<file path="src/rtl/mips_mc_control.sv">
// mips_mc_control: multi-cycle MIPS control FSM.
// Decodes the latched instruction, sequences fetch/decode/execute/memory/writeback,
// and drives ALU op/operand selects plus datapath enables. Counts retired instructions.
// Ports:
//   clk, rst_n          clock, synchronous active-low reset
//   instr               instruction register contents (valid from DECODE on)
//   zero                ALU zero flag, used in BRANCH
//   mem_ready           memory access completes this cycle
//   alu_op              4-bit ALU operation code
//   alu_src_a/_b        ALU operand selects
//   ir_we, pc_we        IR / PC load enables; pc_src selects the PC source
//   mem_re, mem_we      memory read/write requests; mem_iord picks PC (0) or ALUOut (1)
//   reg_we, reg_dst     register file write and destination (0 rt, 1 rd)
//   mem_to_reg          write-back source (0 ALUOut, 1 memory data)
//   illegal             one-cycle pulse on an undecodable instruction
//   retired             retired-instruction count (wraps)
module mips_mc_control #(
  parameter int unsigned CNT_W = 32
) (
  input  logic             clk,
  input  logic             rst_n,
  input  logic [31:0]      instr,
  input  logic             zero,
  input  logic             mem_ready,
  output logic [3:0]       alu_op,
  output logic [1:0]       alu_src_a,
  output logic [1:0]       alu_src_b,
  output logic             ir_we,
  output logic             pc_we,
  output logic [1:0]       pc_src,
  output logic             mem_re,
  output logic             mem_we,
  output logic             mem_iord,
  output logic             reg_we,
  output logic             reg_dst,
  output logic             mem_to_reg,
  output logic             illegal,
  output logic [CNT_W-1:0] retired
);

  // Opcodes
  localparam logic [5:0] OP_RTYPE = 6'b000000;
  localparam logic [5:0] OP_LW    = 6'b100011;
  localparam logic [5:0] OP_SW    = 6'b101011;
  localparam logic [5:0] OP_BEQ   = 6'b000100;
  localparam logic [5:0] OP_BNE   = 6'b000101;
  localparam logic [5:0] OP_J     = 6'b000010;
  localparam logic [5:0] OP_ADDI  = 6'b001000;
  localparam logic [5:0] OP_ANDI  = 6'b001100;
  localparam logic [5:0] OP_ORI   = 6'b001101;
  localparam logic [5:0] OP_XORI  = 6'b001110;
  localparam logic [5:0] OP_SLTI  = 6'b001010;

  // R-type function codes
  localparam logic [5:0] FN_ADD = 6'b100000;
  localparam logic [5:0] FN_SUB = 6'b100010;
  localparam logic [5:0] FN_OR  = 6'b100101;
  localparam logic [5:0] FN_AND = 6'b100100;
  localparam logic [5:0] FN_XOR = 6'b100110;
  localparam logic [5:0] FN_NOR = 6'b100111;
  localparam logic [5:0] FN_SLT = 6'b101010;
  localparam logic [5:0] FN_MUL = 6'b011000;
  localparam logic [5:0] FN_SRL = 6'b000010;
  localparam logic [5:0] FN_SLL = 6'b000000;

  // ALU operation codes
  localparam logic [3:0] ALU_ADD = 4'b0000;
  localparam logic [3:0] ALU_SUB = 4'b0001;
  localparam logic [3:0] ALU_OR  = 4'b0010;
  localparam logic [3:0] ALU_AND = 4'b0011;
  localparam logic [3:0] ALU_XOR = 4'b0100;
  localparam logic [3:0] ALU_SRL = 4'b0101;
  localparam logic [3:0] ALU_SLL = 4'b0110;
  localparam logic [3:0] ALU_SLT = 4'b1000;
  localparam logic [3:0] ALU_MUL = 4'b1001;
  localparam logic [3:0] ALU_NOR = 4'b1111;

  // Operand select codes
  localparam logic [1:0] SRC_A_PC    = 2'b00;
  localparam logic [1:0] SRC_A_REG   = 2'b01;
  localparam logic [1:0] SRC_A_SHAMT = 2'b10;
  localparam logic [1:0] SRC_B_REG   = 2'b00;
  localparam logic [1:0] SRC_B_FOUR  = 2'b01;
  localparam logic [1:0] SRC_B_IMM   = 2'b10;
  localparam logic [1:0] SRC_B_IMM4  = 2'b11;

  localparam logic [1:0] PC_ALU    = 2'b00;
  localparam logic [1:0] PC_ALUOUT = 2'b01;
  localparam logic [1:0] PC_JUMP   = 2'b10;

  typedef enum logic [3:0] {
    S_FETCH,
    S_DECODE,
    S_EXEC_R,
    S_EXEC_I,
    S_WB_R,
    S_WB_I,
    S_MEM_ADDR,
    S_MEM_RD,
    S_MEM_WB,
    S_MEM_WR,
    S_BRANCH,
    S_JUMP,
    S_ILLEGAL
  } state_t;

  state_t     state;
  state_t     state_nxt;
  logic       retire_c;

  logic [5:0] opcode;
  logic [5:0] funct;
  logic [3:0] r_alu_op;
  logic       r_ok;
  logic       r_shift;
  logic [3:0] i_alu_op;
  logic       unused_instr;

  assign opcode       = instr[31:26];
  assign funct        = instr[5:0];
  // Register/immediate fields are consumed by the datapath, not the controller.
  assign unused_instr = ^instr[25:6];

  // R-type funct decode: ALU op, legality, shift-amount operand
  always_comb begin
    r_alu_op = ALU_ADD;
    r_ok     = 1'b1;
    r_shift  = 1'b0;
    case (funct)
      FN_ADD:  r_alu_op = ALU_ADD;
      FN_SUB:  r_alu_op = ALU_SUB;
      FN_OR:   r_alu_op = ALU_OR;
      FN_AND:  r_alu_op = ALU_AND;
      FN_XOR:  r_alu_op = ALU_XOR;
      FN_NOR:  r_alu_op = ALU_NOR;
      FN_SLT:  r_alu_op = ALU_SLT;
      FN_MUL:  r_alu_op = ALU_MUL;
      FN_SRL:  begin r_alu_op = ALU_SRL; r_shift = 1'b1; end
      FN_SLL:  begin r_alu_op = ALU_SLL; r_shift = 1'b1; end
      default: r_ok = 1'b0;
    endcase
  end

  // I-type opcode to ALU op
  always_comb begin
    i_alu_op = ALU_ADD;
    case (opcode)
      OP_ANDI: i_alu_op = ALU_AND;
      OP_ORI:  i_alu_op = ALU_OR;
      OP_XORI: i_alu_op = ALU_XOR;
      OP_SLTI: i_alu_op = ALU_SLT;
      default: i_alu_op = ALU_ADD;
    endcase
  end

  // State register and retired-instruction counter
  always_ff @(posedge clk) begin
    if (!rst_n) begin
      state   <= S_FETCH;
      retired <= '0;
    end else begin
      state <= state_nxt;
      if (retire_c) retired <= retired + CNT_W'(1);
    end
  end

  // Next-state and Moore output decode
  always_comb begin
    state_nxt  = state;
    retire_c   = 1'b0;
    alu_op     = ALU_ADD;
    alu_src_a  = SRC_A_PC;
    alu_src_b  = SRC_B_REG;
    ir_we      = 1'b0;
    pc_we      = 1'b0;
    pc_src     = PC_ALU;
    mem_re     = 1'b0;
    mem_we     = 1'b0;
    mem_iord   = 1'b0;
    reg_we     = 1'b0;
    reg_dst    = 1'b0;
    mem_to_reg = 1'b0;
    illegal    = 1'b0;

    case (state)
      S_FETCH: begin
        mem_re    = 1'b1;
        alu_src_b = SRC_B_FOUR;
        if (mem_ready) begin
          ir_we     = 1'b1;
          pc_we     = 1'b1;
          state_nxt = S_DECODE;
        end
      end
      S_DECODE: begin
        // Speculative branch target PC+(imm<<2), captured in ALUOut
        alu_src_b = SRC_B_IMM4;
        case (opcode)
          OP_RTYPE:                                      state_nxt = S_EXEC_R;
          OP_LW, OP_SW:                                  state_nxt = S_MEM_ADDR;
          OP_BEQ, OP_BNE:                                state_nxt = S_BRANCH;
          OP_J:                                          state_nxt = S_JUMP;
          OP_ADDI, OP_ANDI, OP_ORI, OP_XORI, OP_SLTI:    state_nxt = S_EXEC_I;
          default:                                       state_nxt = S_ILLEGAL;
        endcase
      end
      S_EXEC_R: begin
        alu_op    = r_ok ? r_alu_op : ALU_ADD;
        alu_src_a = r_shift ? SRC_A_SHAMT : SRC_A_REG;
        alu_src_b = SRC_B_REG;
        state_nxt = r_ok ? S_WB_R : S_ILLEGAL;
      end
      S_EXEC_I: begin
        alu_op    = i_alu_op;
        alu_src_a = SRC_A_REG;
        alu_src_b = SRC_B_IMM;
        state_nxt = S_WB_I;
      end
      S_WB_R: begin
        reg_we    = 1'b1;
        reg_dst   = 1'b1;
        retire_c  = 1'b1;
        state_nxt = S_FETCH;
      end
      S_WB_I: begin
        reg_we    = 1'b1;
        retire_c  = 1'b1;
        state_nxt = S_FETCH;
      end
      S_MEM_ADDR: begin
        alu_src_a = SRC_A_REG;
        alu_src_b = SRC_B_IMM;
        state_nxt = (opcode == OP_LW) ? S_MEM_RD : S_MEM_WR;
      end
      S_MEM_RD: begin
        mem_re   = 1'b1;
        mem_iord = 1'b1;
        if (mem_ready) state_nxt = S_MEM_WB;
      end
      S_MEM_WB: begin
        reg_we     = 1'b1;
        mem_to_reg = 1'b1;
        retire_c   = 1'b1;
        state_nxt  = S_FETCH;
      end
      S_MEM_WR: begin
        mem_we   = 1'b1;
        mem_iord = 1'b1;
        if (mem_ready) begin
          retire_c  = 1'b1;
          state_nxt = S_FETCH;
        end
      end
      S_BRANCH: begin
        alu_op    = ALU_SUB;
        alu_src_a = SRC_A_REG;
        alu_src_b = SRC_B_REG;
        pc_src    = PC_ALUOUT;
        pc_we     = (opcode == OP_BNE) ? ~zero : zero;
        retire_c  = 1'b1;
        state_nxt = S_FETCH;
      end
      S_JUMP: begin
        pc_we     = 1'b1;
        pc_src    = PC_JUMP;
        retire_c  = 1'b1;
        state_nxt = S_FETCH;
      end
      S_ILLEGAL: begin
        illegal   = 1'b1;
        state_nxt = S_FETCH;
      end
      default: state_nxt = S_FETCH;
    endcase

    // While reset is asserted every request and enable is forced low,
    // which also drops any in-flight bus request immediately.
    if (!rst_n) begin
      retire_c   = 1'b0;
      alu_op     = ALU_ADD;
      alu_src_a  = SRC_A_PC;
      alu_src_b  = SRC_B_REG;
      ir_we      = 1'b0;
      pc_we      = 1'b0;
      pc_src     = PC_ALU;
      mem_re     = 1'b0;
      mem_we     = 1'b0;
      mem_iord   = 1'b0;
      reg_we     = 1'b0;
      reg_dst    = 1'b0;
      mem_to_reg = 1'b0;
      illegal    = 1'b0;
    end
  end

endmodule

</file>
<file path="config.mk">
export PLATFORM = ihp-sg13g2
export DESIGN_NAME = mips_mc_control
export DESIGN_NICKNAME = d
export VERILOG_FILES = /design/src/rtl/mips_mc_control.sv
export SDC_FILE = /design/constraint.sdc
export NUM_CORES = 1
export LEC_CHECK = 0
export ABC_AREA = 0
export CAP_MARGIN = 40
export CORE_MARGIN = 24
export CORE_UTILIZATION = 45
export CTS_BUF_LIST = sg13g2_buf_16
export DETAILED_ROUTE_END_ITERATION = 10
export DONT_BUFFER_PORTS = 1
export SLEW_MARGIN = 20
export SYNTH_ARGS = -nofsm -noshare
export SYNTH_HDL_FRONTEND = slang
export SYNTH_SLANG_ARGS = --single-unit
export TNS_END_PERCENT = 10
</file>
<file path="constraint.sdc">
create_clock -name clk -period 1.9 [get_ports clk]
set_input_delay 0.095 -clock clk [delete_from_list [all_inputs] [get_ports clk]]
set_output_delay 0.095 -clock clk [all_outputs]
set_load 0.1 [all_outputs]
</file>
<file path="ihp-sg13g2_excerpts/config.mk">
# Excerpt of ihp-sg13g2/config.mk
# The design's config.mk overrides what is set with ?=.
export DONT_USE_CELLS += \
sg13g2_lgcp_1 \
sg13g2_sighold \
sg13g2_slgcp_1 \
sg13g2_dfrbp_2
export CORE_MARGIN ?= 17.5
export PLACE_DENSITY ?= 0.65
export MIN_ROUTING_LAYER    ?= Metal2
export MAX_ROUTING_LAYER    ?= Metal5
</file>
<file path="ihp-sg13g2_excerpts/tech.lef">
# Excerpt of ihp-sg13g2/lef/sg13g2_tech.lef
LAYER Metal2
  TYPE ROUTING ;
  DIRECTION VERTICAL ;
  PITCH 0.48 ;
  WIDTH 0.20 ;
END Metal2
LAYER Metal3
  TYPE ROUTING ;
  DIRECTION HORIZONTAL ;
  PITCH 0.42 ;
  WIDTH 0.20 ;
END Metal3
LAYER Metal4
  TYPE ROUTING ;
  DIRECTION VERTICAL ;
  PITCH 0.48 ;
  WIDTH 0.20 ;
END Metal4
LAYER Metal5
  TYPE ROUTING ;
  DIRECTION HORIZONTAL ;
  PITCH 0.42 ;
  WIDTH 0.20 ;
END Metal5
# Excerpt of ihp-sg13g2/lef/sg13g2_stdcell.lef
SITE CoreSite
  CLASS CORE ;
  SIZE 0.48 BY 3.78 ;
END CoreSite
</file>
<file path="ihp-sg13g2_excerpts/setRC.tcl">
# Excerpt of ihp-sg13g2/setRC.tcl
# Resistance in kohm and capacitance in pF, per um of wire. Final timing uses extracted values instead.
set_layer_rc -layer Metal2 -resistance 2.53519E-03 -capacitance 1.69121E-04
set_layer_rc -layer Metal3 -resistance 1.54329E-03 -capacitance 1.82832E-04
set_layer_rc -layer Metal4 -resistance 6.31424E-04 -capacitance 1.66454E-04
set_layer_rc -layer Metal5 -resistance 6.84051E-04 -capacitance 8.57431E-05
set_wire_rc -signal -resistance 2.07259E-03 -capacitance 1.73072E-04
set_wire_rc -clock -resistance 2.48603E-03 -capacitance 1.44812E-04
</file>
<file path="ihp-sg13g2_excerpts/cells.lib">
/* Parts of the Liberty data used for synthesis and timing (excerpt, values as in the source). It
   holds, for a selection of cell families, the type with the most total area after synthesis (run
   1). Some cells of the worst setup path after layout (run 1) are included. Some of that path's
   arcs have their delay table, in full. Other cells, attributes and tables are omitted. */
/* ihp-sg13g2/lib/sg13g2_stdcell_typ_1p20V_25C.lib */
library (sg13g2_stdcell_typ_1p20V_25C) {
  delay_model : table_lookup;
  capacitive_load_unit (1,pf);
  leakage_power_unit : "1pW";
  time_unit : "1ns";
  voltage_unit : "1V";
  nom_temperature : 25;
  nom_voltage : 1.2;
  operating_conditions (sg13g2_stdcell_typ_1p20V_25C) {
    process : 1;
    temperature : 25;
    voltage : 1.2;
  }
  lu_table_template (TIMING_DELAY_7x7ds1) {
    variable_1 : input_net_transition;
    variable_2 : total_output_net_capacitance;
  }
  cell (sg13g2_buf_1) {
    area : 7.2576;
    pin (X) {
      direction : "output";
      function : "A";
      max_capacitance : 0.3;
      timing () {
        related_pin : "A";
        timing_sense : positive_unate;
        timing_type : combinational;
        cell_rise (TIMING_DELAY_7x7ds1) {
          index_1 ("0.0186, 0.0966, 0.174, 0.3294, 0.6408, 1.263, 2.5074");
          index_2 ("0.001, 0.0234, 0.039, 0.0648, 0.108, 0.18, 0.3");
          values ( \
            "0.0497009, 0.115315, 0.158891, 0.230819, 0.350969, 0.551218, 0.884669", \
            "0.0829743, 0.149228, 0.192875, 0.26469, 0.385024, 0.585176, 0.91895", \
            "0.103788, 0.170779, 0.214343, 0.286279, 0.406452, 0.606907, 0.940268", \
            "0.132908, 0.202704, 0.246186, 0.317797, 0.437829, 0.63809, 0.971759", \
            "0.172056, 0.249008, 0.292117, 0.363637, 0.483223, 0.683356, 1.01661", \
            "0.224761, 0.315172, 0.358203, 0.429152, 0.5489, 0.747993, 1.08054", \
            "0.295565, 0.406667, 0.45348, 0.525325, 0.64542, 0.845755, 1.1786" \
          );
        }
      }
    }
    pin (A) {
      direction : "input";
      capacitance : 0.00226339;
      rise_capacitance : 0.00229273;
      fall_capacitance : 0.00223405;
    }
  }
  cell (sg13g2_dfrbpq_1) {
    area : 48.9888;
    cell_leakage_power : 510.516;
    pin (Q) {
      direction : "output";
      function : "IQ";
      max_capacitance : 0.3;
    }
    pin (CLK) {
      direction : "input";
      capacitance : 0.00276968;
      rise_capacitance : 0.00296935;
      fall_capacitance : 0.00253673;
    }
    pin (D) {
      direction : "input";
      capacitance : 0.00141962;
      rise_capacitance : 0.00140953;
      fall_capacitance : 0.00142972;
    }
    pin (RESET_B) {
      direction : "input";
      capacitance : 0.00508666;
      rise_capacitance : 0.00509659;
      fall_capacitance : 0.00507838;
    }
    ff (IQ,IQN) {
      clear : "RESET_B'";
      clocked_on : "CLK";
      next_state : "D";
    }
  }
  cell (sg13g2_mux2_1) {
    area : 18.144;
    cell_leakage_power : 246.339;
    pin (X) {
      direction : "output";
      function : "(!S*A0)+(S*A1)";
      max_capacitance : 0.3;
    }
    pin (A0) {
      direction : "input";
      capacitance : 0.00278055;
      rise_capacitance : 0.00282301;
      fall_capacitance : 0.00273808;
    }
    pin (A1) {
      direction : "input";
      capacitance : 0.00288461;
      rise_capacitance : 0.0029269;
      fall_capacitance : 0.00284232;
    }
    pin (S) {
      direction : "input";
      capacitance : 0.00505031;
      rise_capacitance : 0.00509659;
      fall_capacitance : 0.00500403;
    }
  }
  cell (sg13g2_nand2_1) {
    area : 7.2576;
    pin (Y) {
      direction : "output";
      function : "!(A*B)";
      max_capacitance : 0.3;
      timing () {
        related_pin : "B";
        timing_sense : negative_unate;
        timing_type : combinational;
        cell_fall (TIMING_DELAY_7x7ds1) {
          index_1 ("0.0186, 0.0966, 0.174, 0.3294, 0.6408, 1.263, 2.5074");
          index_2 ("0.001, 0.0234, 0.039, 0.0648, 0.108, 0.18, 0.3");
          values ( \
            "0.0350609, 0.128175, 0.191859, 0.297118, 0.473446, 0.766725, 1.25585", \
            "0.0596944, 0.16506, 0.229528, 0.335047, 0.5114, 0.805367, 1.2942", \
            "0.0739712, 0.196359, 0.264002, 0.370969, 0.547623, 0.84148, 1.33094", \
            "0.0923331, 0.247586, 0.323694, 0.43819, 0.618674, 0.913244, 1.40263", \
            "0.116725, 0.327295, 0.421046, 0.55329, 0.750662, 1.05624, 1.54838", \
            "0.151386, 0.445147, 0.56843, 0.735453, 0.970356, 1.31214, 1.83084", \
            "0.202186, 0.606791, 0.781096, 1.00635, 1.30755, 1.72415, 2.31785" \
          );
        }
      }
    }
    pin (A) {
      direction : "input";
      capacitance : 0.00288593;
      rise_capacitance : 0.00292764;
      fall_capacitance : 0.00284422;
    }
    pin (B) {
      direction : "input";
      capacitance : 0.00297812;
      rise_capacitance : 0.00309603;
      fall_capacitance : 0.0028602;
    }
  }
  cell (sg13g2_nor2_1) {
    area : 7.2576;
    cell_leakage_power : 82.9235;
    pin (Y) {
      direction : "output";
      function : "!(A+B)";
      max_capacitance : 0.3;
      timing () {
        related_pin : "B";
        timing_sense : negative_unate;
        timing_type : combinational;
        cell_rise (TIMING_DELAY_7x7ds1) {
          index_1 ("0.0186, 0.0966, 0.174, 0.3294, 0.6408, 1.263, 2.5074");
          index_2 ("0.001, 0.0234, 0.039, 0.0648, 0.108, 0.18, 0.3");
          values ( \
            "0.0354437, 0.167884, 0.257977, 0.406183, 0.654438, 1.06774, 1.75696", \
            "0.0583183, 0.203188, 0.293381, 0.442158, 0.690831, 1.10461, 1.79402", \
            "0.0706742, 0.236449, 0.327929, 0.476635, 0.725244, 1.14, 1.82824", \
            "0.0875366, 0.294866, 0.395804, 0.54924, 0.798443, 1.21217, 1.90141", \
            "0.110238, 0.382659, 0.507416, 0.682432, 0.944948, 1.36212, 2.05097", \
            "0.139966, 0.503209, 0.664244, 0.885028, 1.19355, 1.64636, 2.34522", \
            "0.178398, 0.659607, 0.878351, 1.16965, 1.5666, 2.11326, 2.89652" \
          );
        }
      }
    }
    pin (A) {
      direction : "input";
      capacitance : 0.00304068;
      rise_capacitance : 0.00301218;
      fall_capacitance : 0.00306918;
    }
    pin (B) {
      direction : "input";
      capacitance : 0.00291906;
      rise_capacitance : 0.00299277;
      fall_capacitance : 0.00284534;
    }
  }
}
</file>
Cells and area after synthesis (run 1), for the excerpt's cell types
Instances and area
  dfrbpq_1: number 36, area of all instances 1763.6 um^2
  mux2_1: number 23, area of all instances 417.3 um^2
  nor2_1: number 45, area of all instances 326.6 um^2
  nand2_1: number 26, area of all instances 188.7 um^2
  buf_1: number 9, area of all instances 65.3 um^2
  types not in the excerpt (29): number 220, area of all instances 2384.0 um^2
  total: number 359, area of all instances 5145.5 um^2

Slew, load and delay along the final worst setup path (run 1)
With extracted wires. A load is pins plus wire; the timer also models wire resistance, so a delay can differ from the table's value at that load.
Start of the path
  kind: flip-flop to output port
  launch clock arrival: 0.1592 ns
Arc by arc
  dfrbpq_1: timing arc CLK->Q, edge in and out rise->fall, input wire delay 0.0000 ns, input transition 0.0215 ns, load 0.0241 pF, arc delay 0.2120 ns, output arrival 0.3711 ns
  buf_1: timing arc A->X, edge in and out fall->fall, input wire delay 0.0001 ns, input transition 0.0797 ns, load 0.0251 pF, arc delay 0.1384 ns, output arrival 0.5096 ns
  buf_1: timing arc A->X, edge in and out fall->fall, input wire delay 0.0003 ns, input transition 0.0843 ns, load 0.0267 pF, arc delay 0.1441 ns, output arrival 0.6540 ns
  nor2_1: timing arc B->Y, edge in and out fall->rise, input wire delay 0.0001 ns, input transition 0.0889 ns, load 0.0073 pF, arc delay 0.0965 ns, output arrival 0.7507 ns
  nand2_1: timing arc B->Y, edge in and out rise->fall, input wire delay 0.0000 ns, input transition 0.0863 ns, load 0.0264 pF, arc delay 0.1722 ns, output arrival 0.9229 ns
  nor4_2: timing arc D->Y, edge in and out fall->rise, input wire delay 0.0005 ns, input transition 0.1580 ns, load 0.0075 pF, arc delay 0.1416 ns, output arrival 1.0649 ns
  buf_1: timing arc A->X, edge in and out rise->rise, input wire delay 0.0001 ns, input transition 0.1376 ns, load 0.1035 pF, arc delay 0.3828 ns, output arrival 1.4478 ns
End of the path
  arrival time: 1.4494 ns
  required time: 1.8050 ns
  path slack: 0.3556 ns

==> results of run 1 <==
cells by family after synthesis:
family                    Yosys count  synth area share
and+or+nand+nor                   194             0.372
AOI/OAI and AO/OA                  62             0.121
buffers and inverters              40            0.0733
DFF                                36             0.343
muxes                              23            0.0811
xor gates and xnor gates            3           0.00846
other                               1           0.00141
metrics by stage:
stage,utilization,power (uW),setup slack (ns),TNS [ns]
after global placement,0.525,1860,0.516,0
after floorplan,-,1740,-0.254,-0.423
after CTS,0.564,2840,0.355,0
after global routing,0.564,2940,0.242,0
final,0.564,2830,0.356,0
after detailed placement,0.525,1870,0.468,0
where the power goes:
group	internal (uW)	total, uW	switching (uW)
clock network	693	961	268
registers	1090	1120	35.8
logic	199	743	543
total	1980	2830	847
worst max path at each step:
| stage | start | to | slack, ns | cells past startpoint |
|---|---|---|---|---|
| after floorplan | state[1]$_SDFFE_PN0P_ | alu_op[0] | -0.25 | 5 |
| after global placement | state[2]$_SDFFE_PN0P_ | retired[24]$_SDFFE_PN0P_ | 0.52 | 6 |
| after detailed placement | state[2]$_SDFFE_PN0P_ | retired[20]$_SDFFE_PN0P_ | 0.47 | 6 |
| after CTS | state[1]$_SDFFE_PN0P_ | ir_we | 0.36 | 6 |
| after global routing | state[3]$_SDFFE_PN0P_ | alu_op[3] | 0.24 | 5 |
| final | state[1]$_SDFFE_PN0P_ | ir_we | 0.36 | 6 |
per-layer routing:
metal,up-vias,part of all wire
Metal2,1188,0.54
Metal4,0,0.028
Metal3,63,0.43
Metal1,1441,-
Metal5,-,0
worst reg2reg max path: stages, from the launching register on:
cell      delay [ns]
dfrbpq_1        0.21
buf_1           0.16
nand2b_1        0.25
o21ai_1         0.18
a21o_1          0.19
a22oi_1         0.11
a221oi_1        0.17
placed cells by master (no fill, tap or decap), drive strengths merged, types with 22 or more instances in the layout:
cell | synthesis | final
buf | 21 | 80
nor2 | 45 | 45
dfrbpq | 36 | 36
tiehi | 1 | 36
nand2 | 27 | 27
o21ai | 25 | 25
mux2 | 23 | 23
inv | 19 | 23
a21oi | 22 | 22
and2 | 22 | 22
area by class of cell:
type / instances / area (um^2)
Fill cell: 649 / 4740
Timing Repair Buffer: 71 / 562
Clock inverter: 4 / 21.8
Clock buffer: 9 / 408
Sequential cell: 36 / 1760
Tie cell: 36 / 261
Multi-Input combinational cell: 282 / 3010
Inverter: 19 / 109
state kept, by name, summed over array words and instances, names as in the netlist:
register / count
retired: 32
state: 4
==> key figures, run 1 <==
Run status
  – Status: complete, no violations

Critical path
  – Cells along the critical path: buf_1 -> buf_1 -> nor2_1 -> nand2_1 -> nor4_2 -> buf_1
  – FF-to-FF path depth: 6
  – Worst setup EP type: output pin
  – CP Launch Type: flip-flop
  – CP Max Fanout: 6
  – CP max stage delay: between 0.3 and 0.4 ns
  – Crit path max-delay cell type: buf_1
  – FF-to-FF Start: state[2]$_SDFFE_PN0P_
  – WP data arrival: approximately 1.5 ns
  – Most used cell, CP: buf_1
  – Worst reg2reg endpoint: state[1]$_SDFFE_PN0P_
  – Worst Setup Path Type: flip-flop to output pin
  – Largest delay share family, worst path: buffers and inverters
  – Required @ worst endpoint: 1.80 ns
  – R2R Setup Slk: slightly below 0.5 ns
  – Buf+Inv Stages, Crit Path: 3

Clocking
  – Cts hold-fix bufs: 0
  – Max clock buf depth: 2
  – Num CTS Buffers: 9
  – Clk slew on worst S/H paths: approximately 0.020 ns
  – Skew-Pair Late Insertion Delay: ~0.16 ns
  – Root Driver: buf_16
  – CTS H-tree depth: 3
  – Post-CTS resize count: 0
  – Post-CTS Setup Repair Bufs: 0
  – CTS tree: done
  – Clk sinks: 36

Run
  – Max_cap viols: 0

Synthesis
  – Most frequent cell after synthesis: nor2_1
  – Top FF cell, synth: dfrbpq_1
  – Top cells by count, synth: 45 x nor2_1, 36 x dfrbpq_1, 26 x nand2_1
  – Synth cell types: 34
  – Area share of the largest cell type after synthesis: 0.343
  – FF+latch count, synth: 36
  – Synth warnings: 1
  – Synth Instances: 359
  – Mapped Avg Cell Area: approximately 14 um^2
  – Post-Synthesis Cell Area: a little over 5000 um^2
  – Synth area leader: dfrbpq_1
  – Area contributors post-synth: dfrbpq_1 34%, mux2_1 8.1%, nor2_1 6.3%
  – Post-synthesis sequential area ratio: 0.343

Route
  – Routed WL: 11.1 mm
  – Detailed Routing Iterations Pass 1: 4
  – DRC viols: 0
  – Routed length on Metal3: between 4 and 5 mm
  – Antenna-violating nets left: 0
  – Post-DR vias/cell: between 5 and 6
  – Wirelength per Cell: 24.3 um
  – Wl on Metal2: 5.98 mm
  – Metal4 wire length: approximately 310 um
  – Iteration-0 DRC Markers: 142
  – Via count: 2692

Timing
  – Slew Viols, Final: 0
  – Max frequency: roughly 650 MHz
  – Unrepaired setup endpoints after global routing: false
  – Tcrit/Tclk final: 0.813
  – # setup viols final: 0
  – Worst hold slack: 0.137 ns
  – Max-fanout violation count: 0
  – Post-Route Skew: between 0.003 and 0.004 ns
  – Final hold violations: 0
  – Max_slew headroom: 0.798
  – Worst-Margin Slew: slightly above 0.5 ns
  – Tmin final: around 1.5 ns

GRT
  – Initial antenna violation count: 0
  – Gr usage total: 0.0647
  – Metal3 Use GR: 0.101
  – Metal4 GRT Util: 0
  – GR Util Metal2: 0.165
  – First-pass GRT wire length: around 18 mm
  – Total gr overflow: 0
  – Pin count of the biggest net entering global routing: 28
  – Vias in the first global route: around 2700
  – GRT busiest layer: Metal2

Pwr
  – Power density over the cells: approximately 460 nW/um^2
  – Lkg Pwr: 0.318 uW
  – Maximum VDD drop: between 10000 and 15000 uV

Place
  – DP Cell Count: 444
  – Number of port buffers: 0
  – DP Area: around 5700 um^2
  – Gp weighted congestion: 0.523
  – Final HPWL from detailed placement: between 8 and 9 mm

Min path
  – Worst Hold Depth: 2
  – Hold worst-path end: retired[18]$_SDFFE_PN0P_
  – HP Class: primary input to flip-flop
  – Worst Hold Launch: rst_n

Finish
  – Post-Layout Cell Count: around 460
  – Fin area: ~6000 um^2
  – Synth-to-layout area growth: 19.2%
  – Final net count: 491
  – Share of cells above drive strength 1: 0.0897
  – Antenna Cells: 0

Floorplanning
  – Core Area: 10900 um^2
  – Ports: 87
  – Die Ht: around 150 um
  – Die X: approximately 150 um
  – Area of the die: roughly 24000 um^2
  – # Taps: 0
  – Initial Util: 0.473
  – Core Rows: 27
Note: power is estimated with default switching activity, not from simulation.
==> inputs of run 2 (changes only) <==
==> constraint.sdc (replaced) <==
create_clock -name clk -period 1.37 [get_ports clk]
set_input_delay 0.0685 -clock clk [delete_from_list [all_inputs] [get_ports clk]]
set_output_delay 0.0685 -clock clk [all_outputs]
set_load 0.1 [all_outputs]
==> key figures, run 2 (synthesized netlist as in run 1, its figures left out) <==
Critical path
  – Most used cell, CP: buf_1
  – Cells along the critical path: buf_1 -> inv_1 -> buf_1 -> nand2_1 -> a21oi_1 -> buf_2
  – Worst Setup Path Type: flip-flop to output pin
  – FF-to-FF Start: retired[7]$_SDFFE_PN0P_
  – Worst Setup SP: state[0]$_SDFFE_PN0P_
  – R2R Setup Slk: approximately 0.11 ns
  – WP data arrival: roughly 1.2 ns
  – Crit path max-delay cell type: buf_2
  – CP Max Fanout: 6
  – FF-to-FF path depth: 6
  – Worst reg2reg endpoint: retired[24]$_SDFFE_PN0P_
  – Required @ worst endpoint: 1.30 ns
  – CP max stage delay: ~0.25 ns
  – Worst setup EP type: output pin
  – CP Launch Type: flip-flop

Floorplanning
  – Core Area: around 11000 um^2
  – Core Rows: 27
  – Die X: 155 um
  – Initial Util: 0.473
  – Ports: a little under 90
  – Die Ht: between 150 and 200 um
  – # Taps: 0
  – Area of the die: roughly 24000 um^2

Route
  – Via count: 2711
  – Routed WL: between 10 and 15 mm
  – Detailed Routing Iterations Pass 1: 4
  – Iteration-0 DRC Markers: 164
  – Antenna-violating nets left: 0
  – DRC viols: 0
  – Post-DR vias/cell: a little under 6
  – Wirelength per Cell: about 23 um

Pwr
  – Internal: ~2800 uW
  – Overall power: about 4000 uW
  – Power density over the cells: 629 nW/um^2
  – Flop pwr share: 0.386
  – Clock network fraction of total power: 0.336
  – Maximum VDD drop: ~7000 uV
  – Lkg Pwr: 0.313 uW
  – Sw Ratio: 0.299
  – Net Sw Power: approximately 1200 uW
  – Combinational Power Share: 0.278

Min path
  – Worst Hold Launch: instr[30]
  – HP Class: primary input to flip-flop
  – Hold worst-path end: state[1]$_SDFFE_PN0P_
  – Worst Hold Depth: 3

GRT
  – Pin count of the biggest net entering global routing: 28
  – Gr usage total: 0.0632
  – Vias in the first global route: between 2000 and 3000
  – First-pass GRT wire length: 17.4 mm
  – Initial antenna violation count: 0
  – Total gr overflow: 0

Timing
  – Final hold violations: 0
  – Tmin final: between 1 and 1.5 ns
  – Worst-Margin Slew: between 0.5 and 0.6 ns
  – Worst setup margin: around 0.082 ns
  – Setup TNS: 0 ns
  – Slew Viols, Final: 0
  – # setup viols final: 0
  – Post-Route Skew: between 0.002 and 0.003 ns
  – Worst hold slack: 0.0972 ns
  – Unrepaired setup endpoints after global routing: false
  – Max frequency: between 700 and 800 MHz
  – Tcrit/Tclk final: 0.940
  – Max_slew headroom: 0.798
  – Max-fanout violation count: 0

Place
  – Pre-CTS setup slack: about 0.088 ns
  – Gp weighted congestion: about 0.52
  – Final HPWL from detailed placement: roughly 8.6 mm
  – Number of port buffers: 0

Finish
  – Top flop regs: retired: 32 flops, state: 4 flops
  – Antenna Cells: 0
  – Max reg flops: 32
  – Final core occ: 0.587
  – Largest register by flop count: retired
  – Synth-to-layout area growth: 24.1%
  – Most common cell after layout, fill and taps aside: buf_1
  – Most frequent cells in the layout: 49 x buf_1, 43 x nor2_1, 36 x tiehi
  – Final net count: 500
  – Filler instances: between 600 and 700
  – Area of the multi-input gates: just over 3000 um^2
  – Sequential cell area: roughly 1800 um^2
  – Share of cells above drive strength 1: 0.156

Clocking
  – Skew-Pair Late Insertion Delay: approximately 0.16 ns
  – Clk slew on worst S/H paths: ~0.020 ns
  – CTS tree: done
  – Cts hold-fix bufs: 0
  – Max clock buf depth: 2
  – Clk sinks: 36
  – CTS H-tree depth: 3
  – Root Driver: buf_16
  – Num CTS Buffers: 9

Run
  – Max_cap viols: 0

Run status
  – Status: complete, no violations
-- run 2: cell count changes in the layout (fill, tap and decap cells not counted), sizes merged --
cell	before	now
buf	80	89
inv	23	26
-- run 2: area by class of cell --
type,count,share of cell area
Sequential cell,36,0.277
Multi-Input combinational cell,282,0.477
Tie cell,36,0.0409
Timing Repair Buffer,80,0.117
Clock buffer,9,0.0639
Inverter,19,0.0185
Clock inverter,7,0.00597
-- run 2: critical path: cells and delay by family (launching register included) --
kind            cells  cell delay, ns
buf+inv             4            0.66
simple gates        1            0.07
compound gates      1            0.12
flops               1            0.21
-- run 2: what timing repair did --
item                                    CTS  global route
pin swaps                                 1             5
gates resized for setup                   0            10
setup buffers                             1             0
gates cloned                              0             0
endpoints found under the setup margin    2            17
-- run 2: stage by stage --
step / cell area [um^2] / instances
global placement: 5890 / 452
floorplan: 5480 / 394
detailed placement: 5890 / 452
CTS: 6350 / 469
global route: 6380 / 469
finish: 6380 / 469
-- run 2: worst max path at each step --
| stage | slack (ns) | depth (start not counted) | endpoint |
|---|---|---|---|
| 2_1_floorplan | -0.28 | 5 | pc_we |
| 5_1_grt | 0.003 | 7 | alu_op[2] |
| 4_1_cts | 0.04 | 7 | alu_src_a[1] |
| 6_report | 0.08 | 6 | reg_we |
| 3_5_place_dp | 0.09 | 7 | retired[16]$_SDFFE_PN0P_ |
| 3_3_place_gp | 0.10 | 7 | retired[20]$_SDFFE_PN0P_ |
-- run 2: power groups by stage --
stage / clock [uW] / sequential (uW) / combinational, uW
floorplan: 0 / 1590 / 886
global placement: 0 / 1560 / 1080
detailed placement: 0 / 1560 / 1090
CTS: 1360 / 1550 / 1100
global route: 1420 / 1560 / 1210
finish: 1350 / 1550 / 1120
-- run 2: layer usage --
metal	share of wire	wire length [um]	global-route usage	vias up
Metal5	0	0	0	-
Metal4	0.025	266	0.000951	0
Metal3	0.44	4750	0.0985	59
Metal2	0.53	5690	0.161	1189
Metal1	-	-	-	1463
